==> config.mk <==
export PLATFORM = ihp-sg13g2
export DESIGN_NAME = hydra_pll_ctrl
export DESIGN_NICKNAME = d
export VERILOG_FILES = /design/src/rtl/hydra_pll_ctrl.sv
export SDC_FILE = /design/constraint.sdc
export NUM_CORES = 1
export LEC_CHECK = 0
export BUFFER_PORTS_ARGS = -buffer_cell sg13g2_buf_2
export CORE_ASPECT_RATIO = 0.9
export CORE_UTILIZATION = 50
export CTS_BUF_LIST = sg13g2_buf_16
export DETAILED_ROUTE_END_ITERATION = 10
export PLACE_DENSITY = 0.71
export SETUP_SLACK_MARGIN = 0.4
export SYNTH_ARGS = -nofsm -noshare
export SYNTH_HDL_FRONTEND = slang
export SYNTH_SLANG_ARGS = --single-unit
==> constraint.sdc <==
create_clock -name CLK -period 1.98 [get_ports CLK]
set_input_delay 0.198 -clock CLK [delete_from_list [all_inputs] [get_ports CLK]]
set_output_delay 0.198 -clock CLK [all_outputs]
set_load 0.01 [all_outputs]
==> src/rtl/hydra_pll_ctrl.sv <==
// hydra_pll_ctrl
// Sequencer and supervisor for the SB_PLL40 wrapper. It pulses PLL reset,
// waits for a filtered LOCK with a per-attempt timeout, and gives up after
// MAX_RETRIES failed attempts. It also applies host dynamic-delay changes
// through a REQ/ACK handshake. READY is the fabric-wide "clock good" qualifier.
//
// state     | meaning
// ----------+--------------------------------------------------------------
// HOLD      | PLL_RESETB low for RESET_CYCLES cycles
// WAIT_LOCK | PLL released; wait for LOCK_STABLE clean lock cycles or timeout
// RUN       | locked; READY high from the second cycle; watch for lock loss
// APPLY     | one cycle: new delay driven, ACK pulsed, then back to WAIT_LOCK
// FAULT     | retries exhausted; PLL held in reset until RESET
//
// Ports:
//   CLK, RESET       reference clock, async active-high reset
//   PLL_RESETB       to PLL RESETB (active low)
//   PLL_LOCK         raw PLL LOCK, asynchronous to CLK
//   PLL_DELAY        to PLL DYNAMICDELAY
//   DELAY_REQ/VAL    host delay request; VAL stable while REQ is high
//   DELAY_ACK        one-cycle pulse when VAL has been applied
//   READY            locked and filtered
//   FAULT            sticky, lock attempts exhausted
//   RETRY_CNT        failed attempts in the current sequence
//   LOSS_CNT         saturating count of lock losses while in RUN

module hydra_pll_ctrl #(
    parameter int unsigned        DELAY_W      = 8,
    parameter logic [DELAY_W-1:0] INIT_DELAY   = '0,
    parameter int unsigned        RESET_CYCLES = 16,
    parameter int unsigned        LOCK_STABLE  = 64,
    parameter int unsigned        LOCK_TIMEOUT = 4096,
    parameter int unsigned        MAX_RETRIES  = 3
) (
    input  logic               CLK,
    input  logic               RESET,
    output logic               PLL_RESETB,
    input  logic               PLL_LOCK,
    output logic [DELAY_W-1:0] PLL_DELAY,
    input  logic               DELAY_REQ,
    input  logic [DELAY_W-1:0] DELAY_VAL,
    output logic               DELAY_ACK,
    output logic               READY,
    output logic               FAULT,
    output logic [1:0]         RETRY_CNT,
    output logic [7:0]         LOSS_CNT
);

    localparam int HOLD_W = $clog2(RESET_CYCLES) + 1;
    localparam int STAB_W = $clog2(LOCK_STABLE) + 1;
    localparam int TOUT_W = $clog2(LOCK_TIMEOUT) + 1;

    localparam logic [HOLD_W-1:0] HOLD_LAST   = HOLD_W'(RESET_CYCLES - 1);
    localparam logic [STAB_W-1:0] STAB_DONE   = STAB_W'(LOCK_STABLE);
    localparam logic [TOUT_W-1:0] TOUT_DONE   = TOUT_W'(LOCK_TIMEOUT);
    localparam logic [1:0]        RETRY_LIMIT = 2'(MAX_RETRIES);

    typedef enum logic [2:0] {
        ST_HOLD,
        ST_WAIT_LOCK,
        ST_RUN,
        ST_APPLY,
        ST_FAULT
    } state_t;

    state_t              state_q, state_d;
    logic [HOLD_W-1:0]   hold_q, hold_d;
    logic [STAB_W-1:0]   stable_q, stable_d;
    logic [TOUT_W-1:0]   timeout_q, timeout_d;
    logic [1:0]          retry_q, retry_d, retry_inc;
    logic [7:0]          loss_q, loss_d;
    logic [DELAY_W-1:0]  delay_q, delay_d;
    logic                armed_q, armed_d;
    logic                lock_meta_q, lock_meta_d;
    logic                lock_s_q, lock_s_d;
    logic                resetb_q, resetb_d;
    logic                ack_q, ack_d;
    logic                ready_q, ready_d;
    logic                fault_q, fault_d;
    logic                accept;

    always_comb begin
        state_d     = state_q;
        hold_d      = '0;
        stable_d    = '0;
        timeout_d   = '0;
        retry_d     = retry_q;
        loss_d      = loss_q;
        delay_d     = delay_q;
        lock_meta_d = PLL_LOCK;
        lock_s_d    = lock_meta_q;
        retry_inc   = (retry_q == 2'd3) ? 2'd3 : retry_q + 2'd1;
        accept      = DELAY_REQ && armed_q;

        // Re-arm only after the host has dropped REQ following an ACK.
        armed_d = armed_q;
        if (state_q == ST_APPLY) begin
            armed_d = 1'b0;
        end else if (!DELAY_REQ) begin
            armed_d = 1'b1;
        end

        case (state_q)
            ST_HOLD: begin
                hold_d = hold_q + HOLD_W'(1);
                if (hold_q == HOLD_LAST) begin
                    state_d = ST_WAIT_LOCK;
                end
            end
            ST_WAIT_LOCK: begin
                timeout_d = timeout_q + TOUT_W'(1);
                stable_d  = lock_s_q ? stable_q + STAB_W'(1) : '0;
                // Stable lock takes priority over a coincident timeout.
                if (stable_d == STAB_DONE) begin
                    state_d = ST_RUN;
                    retry_d = 2'd0;
                end else if (timeout_d == TOUT_DONE) begin
                    retry_d = retry_inc;
                    state_d = (retry_inc == RETRY_LIMIT) ? ST_FAULT : ST_HOLD;
                end
            end
            ST_RUN: begin
                // Lock loss wins over a request; the request stays pending.
                if (!lock_s_q) begin
                    state_d = ST_HOLD;
                    loss_d  = (loss_q == 8'hFF) ? loss_q : loss_q + 8'd1;
                end else if (accept) begin
                    state_d = ST_APPLY;
                    delay_d = DELAY_VAL;
                end
            end
            ST_APPLY: begin
                state_d = ST_WAIT_LOCK;
            end
            ST_FAULT: begin
                state_d = ST_FAULT;
            end
            default: begin
                state_d = ST_HOLD;
            end
        endcase

        if (state_d != ST_WAIT_LOCK) begin
            stable_d  = '0;
            timeout_d = '0;
        end

        // Outputs are registered from the next state so they line up with it.
        resetb_d = (state_d == ST_WAIT_LOCK) || (state_d == ST_RUN) || (state_d == ST_APPLY);
        ack_d    = (state_d == ST_APPLY);
        ready_d  = (state_q == ST_RUN) && (state_d == ST_RUN);
        fault_d  = (state_d == ST_FAULT);
    end

    always_ff @(posedge CLK or posedge RESET) begin
        if (RESET) begin
            state_q     <= ST_HOLD;
            hold_q      <= '0;
            stable_q    <= '0;
            timeout_q   <= '0;
            retry_q     <= 2'd0;
            loss_q      <= 8'd0;
            delay_q     <= INIT_DELAY;
            armed_q     <= 1'b1;
            lock_meta_q <= 1'b0;
            lock_s_q    <= 1'b0;
            resetb_q    <= 1'b0;
            ack_q       <= 1'b0;
            ready_q     <= 1'b0;
            fault_q     <= 1'b0;
        end else begin
            state_q     <= state_d;
            hold_q      <= hold_d;
            stable_q    <= stable_d;
            timeout_q   <= timeout_d;
            retry_q     <= retry_d;
            loss_q      <= loss_d;
            delay_q     <= delay_d;
            armed_q     <= armed_d;
            lock_meta_q <= lock_meta_d;
            lock_s_q    <= lock_s_d;
            resetb_q    <= resetb_d;
            ack_q       <= ack_d;
            ready_q     <= ready_d;
            fault_q     <= fault_d;
        end
    end

    assign PLL_RESETB = resetb_q;
    assign PLL_DELAY  = delay_q;
    assign DELAY_ACK  = ack_q;
    assign READY      = ready_q;
    assign FAULT      = fault_q;
    assign RETRY_CNT  = retry_q;
    assign LOSS_CNT   = loss_q;

endmodule

======== After elaboration in Yosys (flattened, before gate mapping) ========
Cells that the tools add are included.
storage, ports and cells
  input bits .............................. 12
  output and inout port bits .............. 22
  register bits ........................... 53
cells by class
  mux-type cells .......................... 18
  reduce and logical (&&, ||, !) cells .... 9
  $add $sub $neg .......................... 5
  bitwise logic cells ..................... 2
  equal/unequal tests ..................... 16
operators by type and width
  operator                 number
  $mux W13                 2
  $mux W7                  3
  $mux W3                  6
  $pmux W3 S5              1
  $add A13 B1 Y13 const B  1
  $eq A13 B13 Y1 const B   1
  $eq A3 B2 Y1 const B     4
  $add A8 B1 Y8 const B    1
  $eq A8 B8 Y1 const B     1
  $add A7 B1 Y7 const B    1
  $eq A7 B7 Y1 const B     1
  $eq A3 B1 Y1 const B     2
  $eq A3 B3 Y1 const B     2
  $mux W2                  3
  $reduce_and A3 Y1        2
  $add A5 B1 Y5 const B    1
  $eq A5 B4 Y1 const B     1
  $mux W5                  1
  $eq A2 B2 Y1 const B     2
  $logic_not A3 Y1         1
  $ne A3 B1 Y1 const B     1
  $add A2 B1 Y2 const B    1
  $logic_and A1 B1 Y1      2
  $logic_or A1 B1 Y1       2
  5 further kinds          7

======== Logic depth before layout (Yosys ltp) ========
Gate-level depths: netlist of the first run.
  depth after elaboration ................. 10
  gate-level depth with buffers ........... 6
  depth with buffers taken out ............ 5

======== Worst setup path after synthesis of the first run ========
No wires, ideal clock.
  kind .................................... register to register
  start point ............................. register FAULT (netlist name)
  end point ............................... register loss_q[6], in the netlist LOSS_CNT[6]
  cell stages (with the launch flop) ...... 7
  slack ................................... 0.810 ns
  arrival ................................. 1.048 ns
  required time ........................... 1.858 ns
  period minus slack after synthesis ...... 1.170 ns
  path through ............................ dfrbpq_1 -> nor2_1 -> and4_1 -> buf_2 -> nor2b_1 -> and3_1 -> mux2_1
RTL lines
  element               RTL line  text
  end signal, assigned  177       loss_q <= loss_d;
  end, declared         71        logic [7:0] loss_q, loss_d;

======== Worst setup path in the final report of the first run ========
  start point ............................. register timeout_q[0]
  end point ............................... register stable_q[4]
on the way
  word-level cells in the longest chain between the ends .. 7
RTL lines
  element                 RTL line  text
  start, declared         69        logic [TOUT_W-1:0] timeout_q, timeout_d;
  start signal, assigned  175       timeout_q <= timeout_d;
  $add A13 B1 Y13         111       timeout_d = timeout_q + TOUT_W'(1);
  $eq A13 B13 Y1          117       end else if (timeout_d == TOUT_DONE) begin
  $mux W3                 117
  $mux W3                 114       if (stable_d == STAB_DONE) begin
  $pmux W3 S5             103       case (state_q)
  $ne A3 B1 Y1            143       if (state_d != ST_WAIT_LOCK) begin
  $mux W7                 143
  via stable_d[4]         68        logic [STAB_W-1:0] stable_q, stable_d;
  end signal, assigned    174       stable_q <= stable_d;
  end, declared           68
The timed path passes the listed nets, and every way through them passes these cells.
A chain may end at the register's enable or synchronous reset.

==> flow_metrics.py, run 1 <==
metrics = {
    "floorplan": {
        "core-area_um2": 7900,
        "std_cell_rows": 22,
        "die_h_um": 121,
        "nWellTaps": 0,
        "num_io_pins": 34,
        "die-area_um2": 15800,
        "die_w_um": 131,
        "start_util": 0.520,
    },
    "final_layout": {
        "final_area_um2": 4890,
        "final_cell_mix": "52 x dfrbpq_1, 34 x buf_2, 30 x nor2_1",
        "nets": 267,
        "layout-drive-gt1-share": 0.175,
        "n_antenna_cell": 0,
        "fin_cells": 257,
        "final-seq-area_um2": 2550,
        "areaGrowthSynthToFinish_pct": 18.9,
        "final_common_cell": "dfrbpq_1",
        "multi_input_area_um2": 1470,
        "fill_cells": 376,
    },
    "sta": {
        "setup_viol": 0,
        "hold_viol_final": 0,
        "period_share": 0.673,
        "fin_skew_ps": 3.72,
        "fin_tns_setup_ps": 0,
        "fmaxAchievable_mhz": 750,
        "slew_headroom": 0.882,
        "drv_slew": 0,
        "rsz0062_at_grt": "false",
        "tightestPinTransition_ps": 297,
        "setup_ws_ps": 647,
        "drv_fanout": 0,
        "post-route-min-period_ps": 1330,
    },
    "detailed_routing": {
        "route.metal4.wl_um": 6,
        "wire_per_inst_um": 22.3,
        "drc": 0,
        "num_vias": 1471,
        "wl_metal3_um": 2420,
        "viasPerCell": 5.72,
        "drt-metal2-wl_um": 3310,
        "ant_nets": 0,
        "drt-initial-drc-count": 79,
        "dr.pass1.iters": 3,
        "totalWireLength_um": 5740,
    },
    "cts": {
        "cts_buffers": 9,
        "cts_resized": 0,
        "cts_buffer_depth": 2,
        "cts_tree": "built",
        "hold_buffers": 0,
        "htree_levels": 3,
        "cts-root-buf": "buf_16",
        "cts_setup_buffers": 0,
        "clk_latency_ps": 160,
        "cts_sinks": 52,
        "clk_pin_slew_ps": 20,
    },
    "power": {
        "p_int_mw": 2.14,
        "p_per_area_nw_per_um2": 506,
        "p_sw_uw": 339,
        "p_comb_frac": 0.023,
        "swShare": 0.137,
        "vdd_drop_max_mv": 6.29,
        "leakagePower_nw": 222,
        "seqPwrFrac": 0.588,
        "pwr-share-clk": 0.388,
    },
    "worst_hold_path": {
        "hold_path.class": "in2reg",
    },
    "global_route": {
        "antenna_found_initial": 0,
        "grt_pass1_vias": 1596,
        "grt_pass1_wl_um": 9520,
        "grt_usage": 0.0547,
        "gr-total-overflow": 0,
        "grt_max_degree": 9,
    },
    "synth": {
        "synth_nets": 216,
        "ys_ff_latch": 52,
        "yosysWarnings": 1,
        "synth_area_leaders": "dfrbpq_1 62%, mux2_1 5.7%, nor2_1 5.3%",
        "avgSynthCellArea_um2": 20.2,
        "yosysTopAreaCell": "dfrbpq_1",
        "ys_types": 25,
        "syn_area_um2": 4110,
        "seq_area_frac_synth": 0.620,
        "syn_inst": 204,
        "synth_top_area_share": 0.620,
    },
    "placement": {
        "place_area_um2": 4460,
        "hpwl_um": 4360,
        "dp_worst_setup_slack_ps": 639,
        "io_buffers": 33,
        "dp.cells": 244,
        "gp_congestion": 0.471,
    },
    "run_status": {
        "status": "finished, final reports clean",
    },
    "worst_setup_path": {
        "cp_slowest_cell": "o21ai_1",
        "endpoint_kind": "flip-flop",
        "worstSetupStartpointType": "flip-flop",
        "cp.arrival_ps": 1360,
        "critPathKind": "reg2reg",
        "worstPathMaxFanout": 6,
        "cpPeakStageDelay_ps": 290,
        "path_cells": "nand4_1 > nor3_2 > a221oi_1 > o21ai_1 > nor2_1",
        "critPathRequiredTime_ps": 2010,
    },
    "run": {
        "cap_violations": 0,
    },
}
## logic make-up after synthesis
logic type / count (synthesis) / share of synthesized area
xor+xnor: 20 / 0.0706
flops: 52 / 0.620
simple gates: 82 / 0.178
compound gates: 21 / 0.0507
buf+inv: 16 / 0.0234
mux: 13 / 0.0574
## flip-flops by register name (all words and copies together) (netlist names)
name and cells:
DELAY_ACK 1, FAULT 1, LOSS_CNT 8, PLL_DELAY 8, PLL_RESETB 1, READY 1, RETRY_CNT 2, armed_q 1
hold_q 5, lock_meta_q 1, lock_s_q 1, stable_q 7, state_q 2, timeout_q 13
## metrics by stage
step	hold WS (ps)	power, mW	util
detailed placement	186	1.53	0.564
global route	118	2.54	0.619
floorplan	184	1.50	-
CTS	118	2.49	0.619
global placement	186	1.52	0.564
finish	125	2.48	0.619
## final cells by class
type	count	area share
flip-flops and latches	52	0.521
multi-input cells	136	0.300
clock buffers	9	0.0835
repair buffers	43	0.0764
inverters	13	0.0145
clock inverters	4	0.00445
## path summary, 6_finish.rpt
kind | cells after the start | end | slack (ps) | startpoint
worst max-delay path | 5 | stable_q[4]$_DFF_PP0_ | 650 | timeout_q[0]$_DFF_PP0_
worst min-delay path | 1 | lock_meta_q$_DFF_PP0_ | 120 | PLL_LOCK
worst max register to register | 5 | stable_q[4]$_DFF_PP0_ | 650 | timeout_q[0]$_DFF_PP0_
worst min register to register | 0 | lock_s_q$_DFF_PP0_ | 190 | lock_meta_q$_DFF_PP0_
max in group asynchronous | 4 | PLL_DELAY[0]$_DFFE_PP0P_ | 1080 | RESET
min in group asynchronous | 2 | LOSS_CNT[2]$_DFFE_PP0P_ | 380 | RESET
## per-layer routing
| metal | global-route usage | share of wire |
|---|---|---|
| Metal4 | 0 | 0.0010 |
| Metal3 | 0.0814 | 0.42 |
| Metal2 | 0.148 | 0.58 |
| Metal5 | 0 | 0 |
## cell usage after synthesis
cell type and instances:
nand3_1 8, xnor2_1 9, a21o_1 3, nand2b_1 9, buf_2 2, nand4_1 5
nor3_2 1, nor2b_1 1, buf_1 1, and4_1 4, mux2_1 13, nand2_1 16
nor4_1 2, a221oi_1 1, o21ai_1 11, nor2_1 30, a21oi_1 5, nor4_2 1
xor2_1 11, or3_1 2, a22oi_1 1, and3_1 2, dfrbpq_1 52, nand3b_1 1
inv_1 13
## worst max-delay path, delay by kind of cell, from the launching register on
family	cells	cell delay [ps]
AOI/OAI and AO/OA	2	430
DFF	1	220
and+or+nand+nor	3	550
## power by group through the flow
stage	Clock, mW	Combinational [mW]	Sequential (mW)
floorplan	0	0.0313	1.47
global placement	0	0.0582	1.47
detailed placement	0	0.0588	1.47
CTS	0.978	0.0591	1.46
global route	1.02	0.0649	1.46
finish	0.961	0.0576	1.46
Power figures use the tool's default switching activity.
==> run 2: changes to the inputs <==
--- a/config.mk
+++ b/config.mk
@@ -10,7 +10,7 @@
 export CORE_UTILIZATION = 50
 export CTS_BUF_LIST = sg13g2_buf_16
 export DETAILED_ROUTE_END_ITERATION = 10
-export PLACE_DENSITY = 0.71
+export PLACE_DENSITY = 0.74
 export SETUP_SLACK_MARGIN = 0.4
 export SYNTH_ARGS = -nofsm -noshare
 export SYNTH_HDL_FRONTEND = slang
==> constraint.sdc (replaced) <==
create_clock -name CLK -period 1.2 [get_ports CLK]
set_input_delay 0.12 -clock CLK [delete_from_list [all_inputs] [get_ports CLK]]
set_output_delay 0.12 -clock CLK [all_outputs]
set_load 0.01 [all_outputs]
==> flow_metrics.py, run 2 (synthesis results as in run 1) <==
metrics = {
    "final_layout": {
        "utilization": 0.711,
        "areaGrowthSynthToFinish_pct": 36.7,
        "top_register": "timeout_q",
        "final_area_um2": 5620,
        "largest_reg_flops": 13,
        "nets": 331,
        "layout-drive-gt1-share": 0.352,
        "n_antenna_cell": 0,
        "final_common_cell": "buf_1",
        "final_cell_mix": "56 x buf_1, 46 x buf_2, 33 x dfrbpq_1",
        "fill_cells": 324,
    },
    "global_route": {
        "grt_pass1_vias": 1840,
        "gr-total-overflow": 0,
        "grt_usage": 0.0662,
        "grt_max_degree": 9,
        "grt_pass1_wl_um": 11600,
        "antenna_found_initial": 0,
    },
    "worst_setup_path": {
        "critPathRequiredTime_ps": 1240,
        "cp-endpoint": "PLL_RESETB$_DFF_PP0_",
        "cp.arrival_ps": 1110,
        "worstSetupStartpointType": "flip-flop",
        "r2r-start": "timeout_q[8]$_DFF_PP0_",
        "r2r-end": "PLL_RESETB$_DFF_PP0_",
        "r2r_slack_ps": 130,
        "endpoint_kind": "flip-flop",
        "critPathKind": "reg2reg",
        "worstPathMaxFanout": 3,
        "worstSetupStartpoint": "timeout_q[8]$_DFF_PP0_",
        "rr_worst_depth": 7,
    },
    "sta": {
        "post-route-min-period_ps": 1070,
        "drv_slew": 0,
        "drv_fanout": 0,
        "period_share": 0.895,
        "hold_ws_ps": 44.9,
        "fin_skew_ps": 3.76,
        "fmaxAchievable_mhz": 931,
        "setup_viol": 0,
        "hold_viol_final": 0,
        "rsz0062_at_grt": "true",
        "slew_headroom": 0.910,
        "tightestPinTransition_ps": 227,
    },
    "placement": {
        "hpwl_um": 4680,
        "io_buffers": 33,
        "place_area_um2": 4550,
        "gp_congestion": 0.479,
    },
    "floorplan": {
        "num_io_pins": 34,
        "nWellTaps": 0,
        "die_h_um": 121,
        "core-area_um2": 7900,
        "std_cell_rows": 22,
        "die-area_um2": 15800,
        "die_w_um": 131,
        "start_util": 0.520,
    },
    "detailed_routing": {
        "ant_nets": 0,
        "route.metal4.wl_um": 427,
        "drt-metal2-wl_um": 4320,
        "drc": 0,
        "totalWireLength_um": 7600,
        "wl_metal3_um": 2850,
        "dr.pass1.iters": 4,
        "num_vias": 1871,
        "highest_layer": "Metal4",
        "wire_per_inst_um": 23.4,
        "drt-initial-drc-count": 117,
        "viasPerCell": 5.77,
    },
    "worst_hold_path": {
        "hold_depth": 1,
        "hold_path.class": "in2reg",
    },
    "power": {
        "vdd_drop_max_mv": 5.76,
        "p_per_area_nw_per_um2": 739,
        "finalPower_mw": 4.15,
        "leakagePower_nw": 191,
    },
    "cts": {
        "cts_sinks": 52,
        "clk_latency_ps": 160,
        "cts_buffers": 9,
        "cts_buffer_depth": 2,
        "clk_pin_slew_ps": 20,
        "cts_tree": "built",
        "htree_levels": 3,
        "cts-root-buf": "buf_16",
        "hold_buffers": 0,
    },
    "run_status": {
        "status": "finished, final reports clean",
    },
    "run": {
        "cap_violations": 0,
    },
}
## run 2: changes by cell type in the layout (fill, tap and decap cells not counted), moves of 12 or more
cell      change
nor2_1       -17
dfrbpq_1     -19
dfrbpq_2     +19
buf_1        +47
nor2_2       +17
buf_2        +12
## run 2: metal layers
metal,vias to the layer above,global-route usage
Metal4,0,0.00188
Metal2,823,0.185
Metal5,-,0
Metal3,80,0.0925
Metal1,968,-
## run 2: critical path, cell delays in order, from the launching register on
cell and delay, ps:
dfrbpq_2 180, nand4_1 150, nor3_2 160, a221oi_1 130
buf_1 110, nor2_2 80, buf_1 80, nand2b_1 60
## run 2: what timing repair did
action                                  in CTS  in global routing
setup buffers                               38                 17
endpoints found under the setup margin      44                 46
gates resized for setup                     39                 22
pin swaps                                   26                 20
## run 2: area by class of cell
| class | instances | area, µm² | area share |
|---|---|---|---|
| clock buffer | 9 | 408 | 0.0726 |
| clock inverter | 7 | 38.1 | 0.00678 |
| inverter | 13 | 72.6 | 0.0129 |
| multi-input combinational | 136 | 1600 | 0.284 |
| sequential | 52 | 2580 | 0.459 |
| timing repair buffer | 107 | 924 | 0.164 |
## run 2: power breakdown
part / switching [mW] / internal (mW)
logic: 0.0778 / 0.0604
registers: 0.0140 / 2.39
clock network: 0.503 / 1.11
total: 0.594 / 3.56
## run 2: metrics by stage
stage	std cells	setup slack [ps]	setup TNS, ps
finish	324	126	0
global route	324	45.0	0
CTS	307	162	0
detailed placement	253	-10.8	-36.2
global placement	253	91.4	0
floorplan	204	125	0
## run 2: worst min-delay path by stage
stage | from | end | slack, ps
global route | PLL_LOCK | lock_meta_q$_DFF_PP0_ | 20
global placement | lock_meta_q$_DFF_PP0_ | lock_s_q$_DFF_PP0_ | 190
CTS | PLL_LOCK | lock_meta_q$_DFF_PP0_ | 40
finish | PLL_LOCK | lock_meta_q$_DFF_PP0_ | 40
detailed placement | lock_meta_q$_DFF_PP0_ | lock_s_q$_DFF_PP0_ | 190
floorplan | PLL_LOCK | lock_meta_q$_DFF_PP0_ | 150
==> run 3: changes to the inputs <==
--- a/config.mk
+++ b/config.mk
@@ -5,12 +5,14 @@
 export SDC_FILE = /design/constraint.sdc
 export NUM_CORES = 1
 export LEC_CHECK = 0
+export ABC_AREA = 1
 export BUFFER_PORTS_ARGS = -buffer_cell sg13g2_buf_2
 export CORE_ASPECT_RATIO = 0.9
 export CORE_UTILIZATION = 50
 export CTS_BUF_LIST = sg13g2_buf_16
 export DETAILED_ROUTE_END_ITERATION = 10
-export PLACE_DENSITY = 0.74
+export GPL_TIMING_DRIVEN = 0
+export PLACE_DENSITY = 0.72
 export SETUP_SLACK_MARGIN = 0.4
 export SYNTH_ARGS = -nofsm -noshare
 export SYNTH_HDL_FRONTEND = slang
==> constraint.sdc (replaced) <==
create_clock -name CLK -period 1.12 [get_ports CLK]
set_input_delay 0.112 -clock CLK [delete_from_list [all_inputs] [get_ports CLK]]
set_output_delay 0.112 -clock CLK [all_outputs]
set_load 0.01 [all_outputs]
==> flow_metrics.py, run 3 <==
metrics = {
    "synth": {
        "avgSynthCellArea_um2": 18.4,
        "synth_area_leaders": "dfrbpq_1 63%, nor3_1 6.0%, nor2_1 4.5%",
        "synth_top_area_share": 0.629,
        "synth.area.mux_share": 0.0358,
        "synth_nets": 232,
        "synth_comb_area_leader": "simple AND/OR/NAND/NOR gates",
        "ys_types": 27,
        "synth_xor_area_frac": 0.0215,
        "netlist_top_cells_count": "52 x dfrbpq_1, 30 x inv_1, 27 x nor3_1",
        "yosysWarnings": 1,
        "synth_compound_area_frac": 0.0417,
        "yosysMostFrequentCell": "dfrbpq_1",
        "synthFlopType": "dfrbpq_1",
        "synth-simple-area-share": 0.226,
        "seq_area_frac_synth": 0.629,
        "syn_area_um2": 4050,
        "syn_inst": 220,
        "yosysTopAreaCell": "dfrbpq_1",
        "ys_ff_latch": 52,
    },
    "floorplan": {
        "die-area_um2": 15600,
        "core-area_um2": 7860,
        "nWellTaps": 0,
        "start_util": 0.515,
        "die_w_um": 130,
        "die_h_um": 120,
        "std_cell_rows": 22,
        "num_io_pins": 34,
    },
    "detailed_routing": {
        "viasPerCell": 5.59,
        "drc": 0,
        "dr.pass1.iters": 4,
        "drt-initial-drc-count": 103,
        "drt-metal2-wl_um": 4810,
        "wl_metal3_um": 3040,
        "wire_per_inst_um": 23.0,
        "num_vias": 1957,
        "route.metal4.wl_um": 184,
        "totalWireLength_um": 8040,
        "ant_nets": 0,
    },
    "worst_setup_path": {
        "cp_common_cell": "buf_1",
        "r2r_slack_ps": -80,
        "path_delay_family": "buffers and inverters",
        "endpoint_kind": "flip-flop",
        "path_buf_inv": 9,
        "cp.arrival_ps": 1250,
        "rr_worst_depth": 13,
        "cp_slowest_cell": "dfrbpq_2",
        "cpPeakStageDelay_ps": 180,
        "r2r-start": "timeout_q[0]$_DFF_PP0_",
        "critPathRequiredTime_ps": 1170,
        "critPathKind": "reg2reg",
        "r2r-end": "timeout_q[5]$_DFF_PP0_",
        "worstSetupStartpointType": "flip-flop",
        "path_cells": "nand2_2 > nor3_2 > nand3_1 > buf_1 > buf_1 > buf_1 > buf_1 > buf_1 > buf_1 > buf_2 > inv_4 > buf_1 > nor3_2",
        "worstPathMaxFanout": 2,
    },
    "power": {
        "leakagePower_nw": 176,
        "p_per_area_nw_per_um2": 740,
        "finalPower_mw": 4.35,
        "vdd_drop_max_mv": 12.8,
    },
    "final_layout": {
        "fin_cells": 350,
        "final_cell_mix": "55 x buf_2, 52 x buf_1, 38 x dfrbpq_1",
        "n_antenna_cell": 0,
        "final_common_cell": "buf_2",
        "largest_reg_flops": 13,
        "layout-drive-gt1-share": 0.426,
        "top_register": "timeout_q",
        "areaGrowthSynthToFinish_pct": 45.1,
        "nets": 357,
    },
    "sta": {
        "drv_fanout": 0,
        "hold_ws_ps": 39.2,
        "drv_slew": 0,
        "post-route-min-period_ps": 1200,
        "fin_tns_setup_ps": -911,
        "hold_viol_final": 0,
        "rsz0062_at_grt": "true",
        "period_share": 1.07,
        "setup_ws_ps": -81.2,
        "setup_viol": 26,
        "tightestPinTransition_ps": 197,
        "fin_skew_ps": 5.11,
        "fmaxAchievable_mhz": 833,
        "slew_headroom": 0.921,
    },
    "cts": {
        "htree_levels": 3,
        "clk_pin_slew_ps": 20,
        "cts_sinks": 52,
        "hold_buffers": 0,
        "cts_buffers": 9,
        "cts_tree": "built",
        "clk_latency_ps": 160,
        "cts_buffer_depth": 2,
        "cts-root-buf": "buf_16",
    },
    "global_route": {
        "antenna_found_initial": 0,
        "grt_max_degree": 9,
        "grt-busiest-layer": "Metal2",
        "gr-usage-metal2": 0.203,
        "grtUsagemetal3": 0.0924,
        "gr-total-overflow": 0,
        "grt_pass1_vias": 1862,
        "grt_pass1_wl_um": 11800,
        "grt_usage": 0.0694,
        "use_metal4": 0,
    },
    "worst_hold_path": {
        "worstHoldStart": "PLL_LOCK",
        "hold_path_end": "lock_meta_q$_DFF_PP0_",
        "hold_path.class": "in2reg",
        "hold_depth": 1,
    },
    "run": {
        "cap_violations": 0,
    },
    "run_status": {
        "violations": "setup timing",
        "status": "complete, but fails checks",
    },
    "placement": {
        "io_buffers": 33,
        "hpwl_um": 4530,
        "dp_worst_setup_slack_ps": -350,
        "gp_congestion": 0.501,
        "dp.cells": 264,
    },
}
-- run 3: cell type report --
class                   instances  area [µm²]
multi-input cells             136        1540
fillers                       314        1990
clock inverters                 7        38.1
flip-flops and latches         52        2570
clock buffers                   9         408
inverters                      30         194
plain buffers                   2        23.6
repair buffers                114        1100
-- run 3: worst max path at each step --
stage	start	to	slack, ps	cells past startpoint
after floorplan	timeout_q[1]$_DFF_PP0_	PLL_RESETB$_DFF_PP0_	2	8
after CTS	timeout_q[0]$_DFF_PP0_	stable_q[2]$_DFF_PP0_	-80	10
after global placement	timeout_q[1]$_DFF_PP0_	PLL_RESETB$_DFF_PP0_	-180	8
final	timeout_q[0]$_DFF_PP0_	timeout_q[5]$_DFF_PP0_	-80	13
after global routing	timeout_q[0]$_DFF_PP0_	stable_q[2]$_DFF_PP0_	-170	10
after detailed placement	timeout_q[1]$_DFF_PP0_	PLL_RESETB$_DFF_PP0_	-350	9
-- run 3: cell families after synthesis --
| logic type | count (synthesis) |
|---|---|
| multiplexers | 8 |
| buffers and inverters | 32 |
| XOR/XNOR | 6 |
| flip-flops | 52 |
| AO/OA/AOI/OAI | 17 |
| AND/OR/NAND/NOR | 105 |
-- run 3: what timing repair did --
item	CTS	global route
pin swaps	19	16
gates cloned	0	0
endpoints found under the setup margin	80	61
resized for setup	61	40
setup buffers	46	24
-- run 3: power by group --
group / total, mW / switching [mW] / internal [mW]
registers: 2.53 / 0.0101 / 2.52
clock network: 1.73 / 0.545 / 1.19
logic: 0.0850 / 0.0484 / 0.0366
-- run 3: stage by stage --
step | utilization | instance area (µm²)
after global placement | 0.557 | 4380
after detailed placement | 0.567 | 4460
final | 0.747 | 5880
after global routing | 0.747 | 5880
after floorplan | - | 4080
after CTS | 0.701 | 5510
-- run 3: routing by layer --
layer   part of all wire  vias up
Metal4             0.023        2
Metal3              0.38       45
Metal2              0.60      895
Metal1                 -     1015
Metal5            0.0010        -
-- run 3: worst register-to-register path: stages, from the launching register on --
cell,delay (ps)
dfrbpq_2,180
nand2_2,60
nor3_2,100
nand3_1,130
buf_1,90
buf_1,70
buf_1,70
buf_1,60
buf_1,60
buf_1,60
buf_2,80
inv_4,30
buf_1,60
nor3_2,30
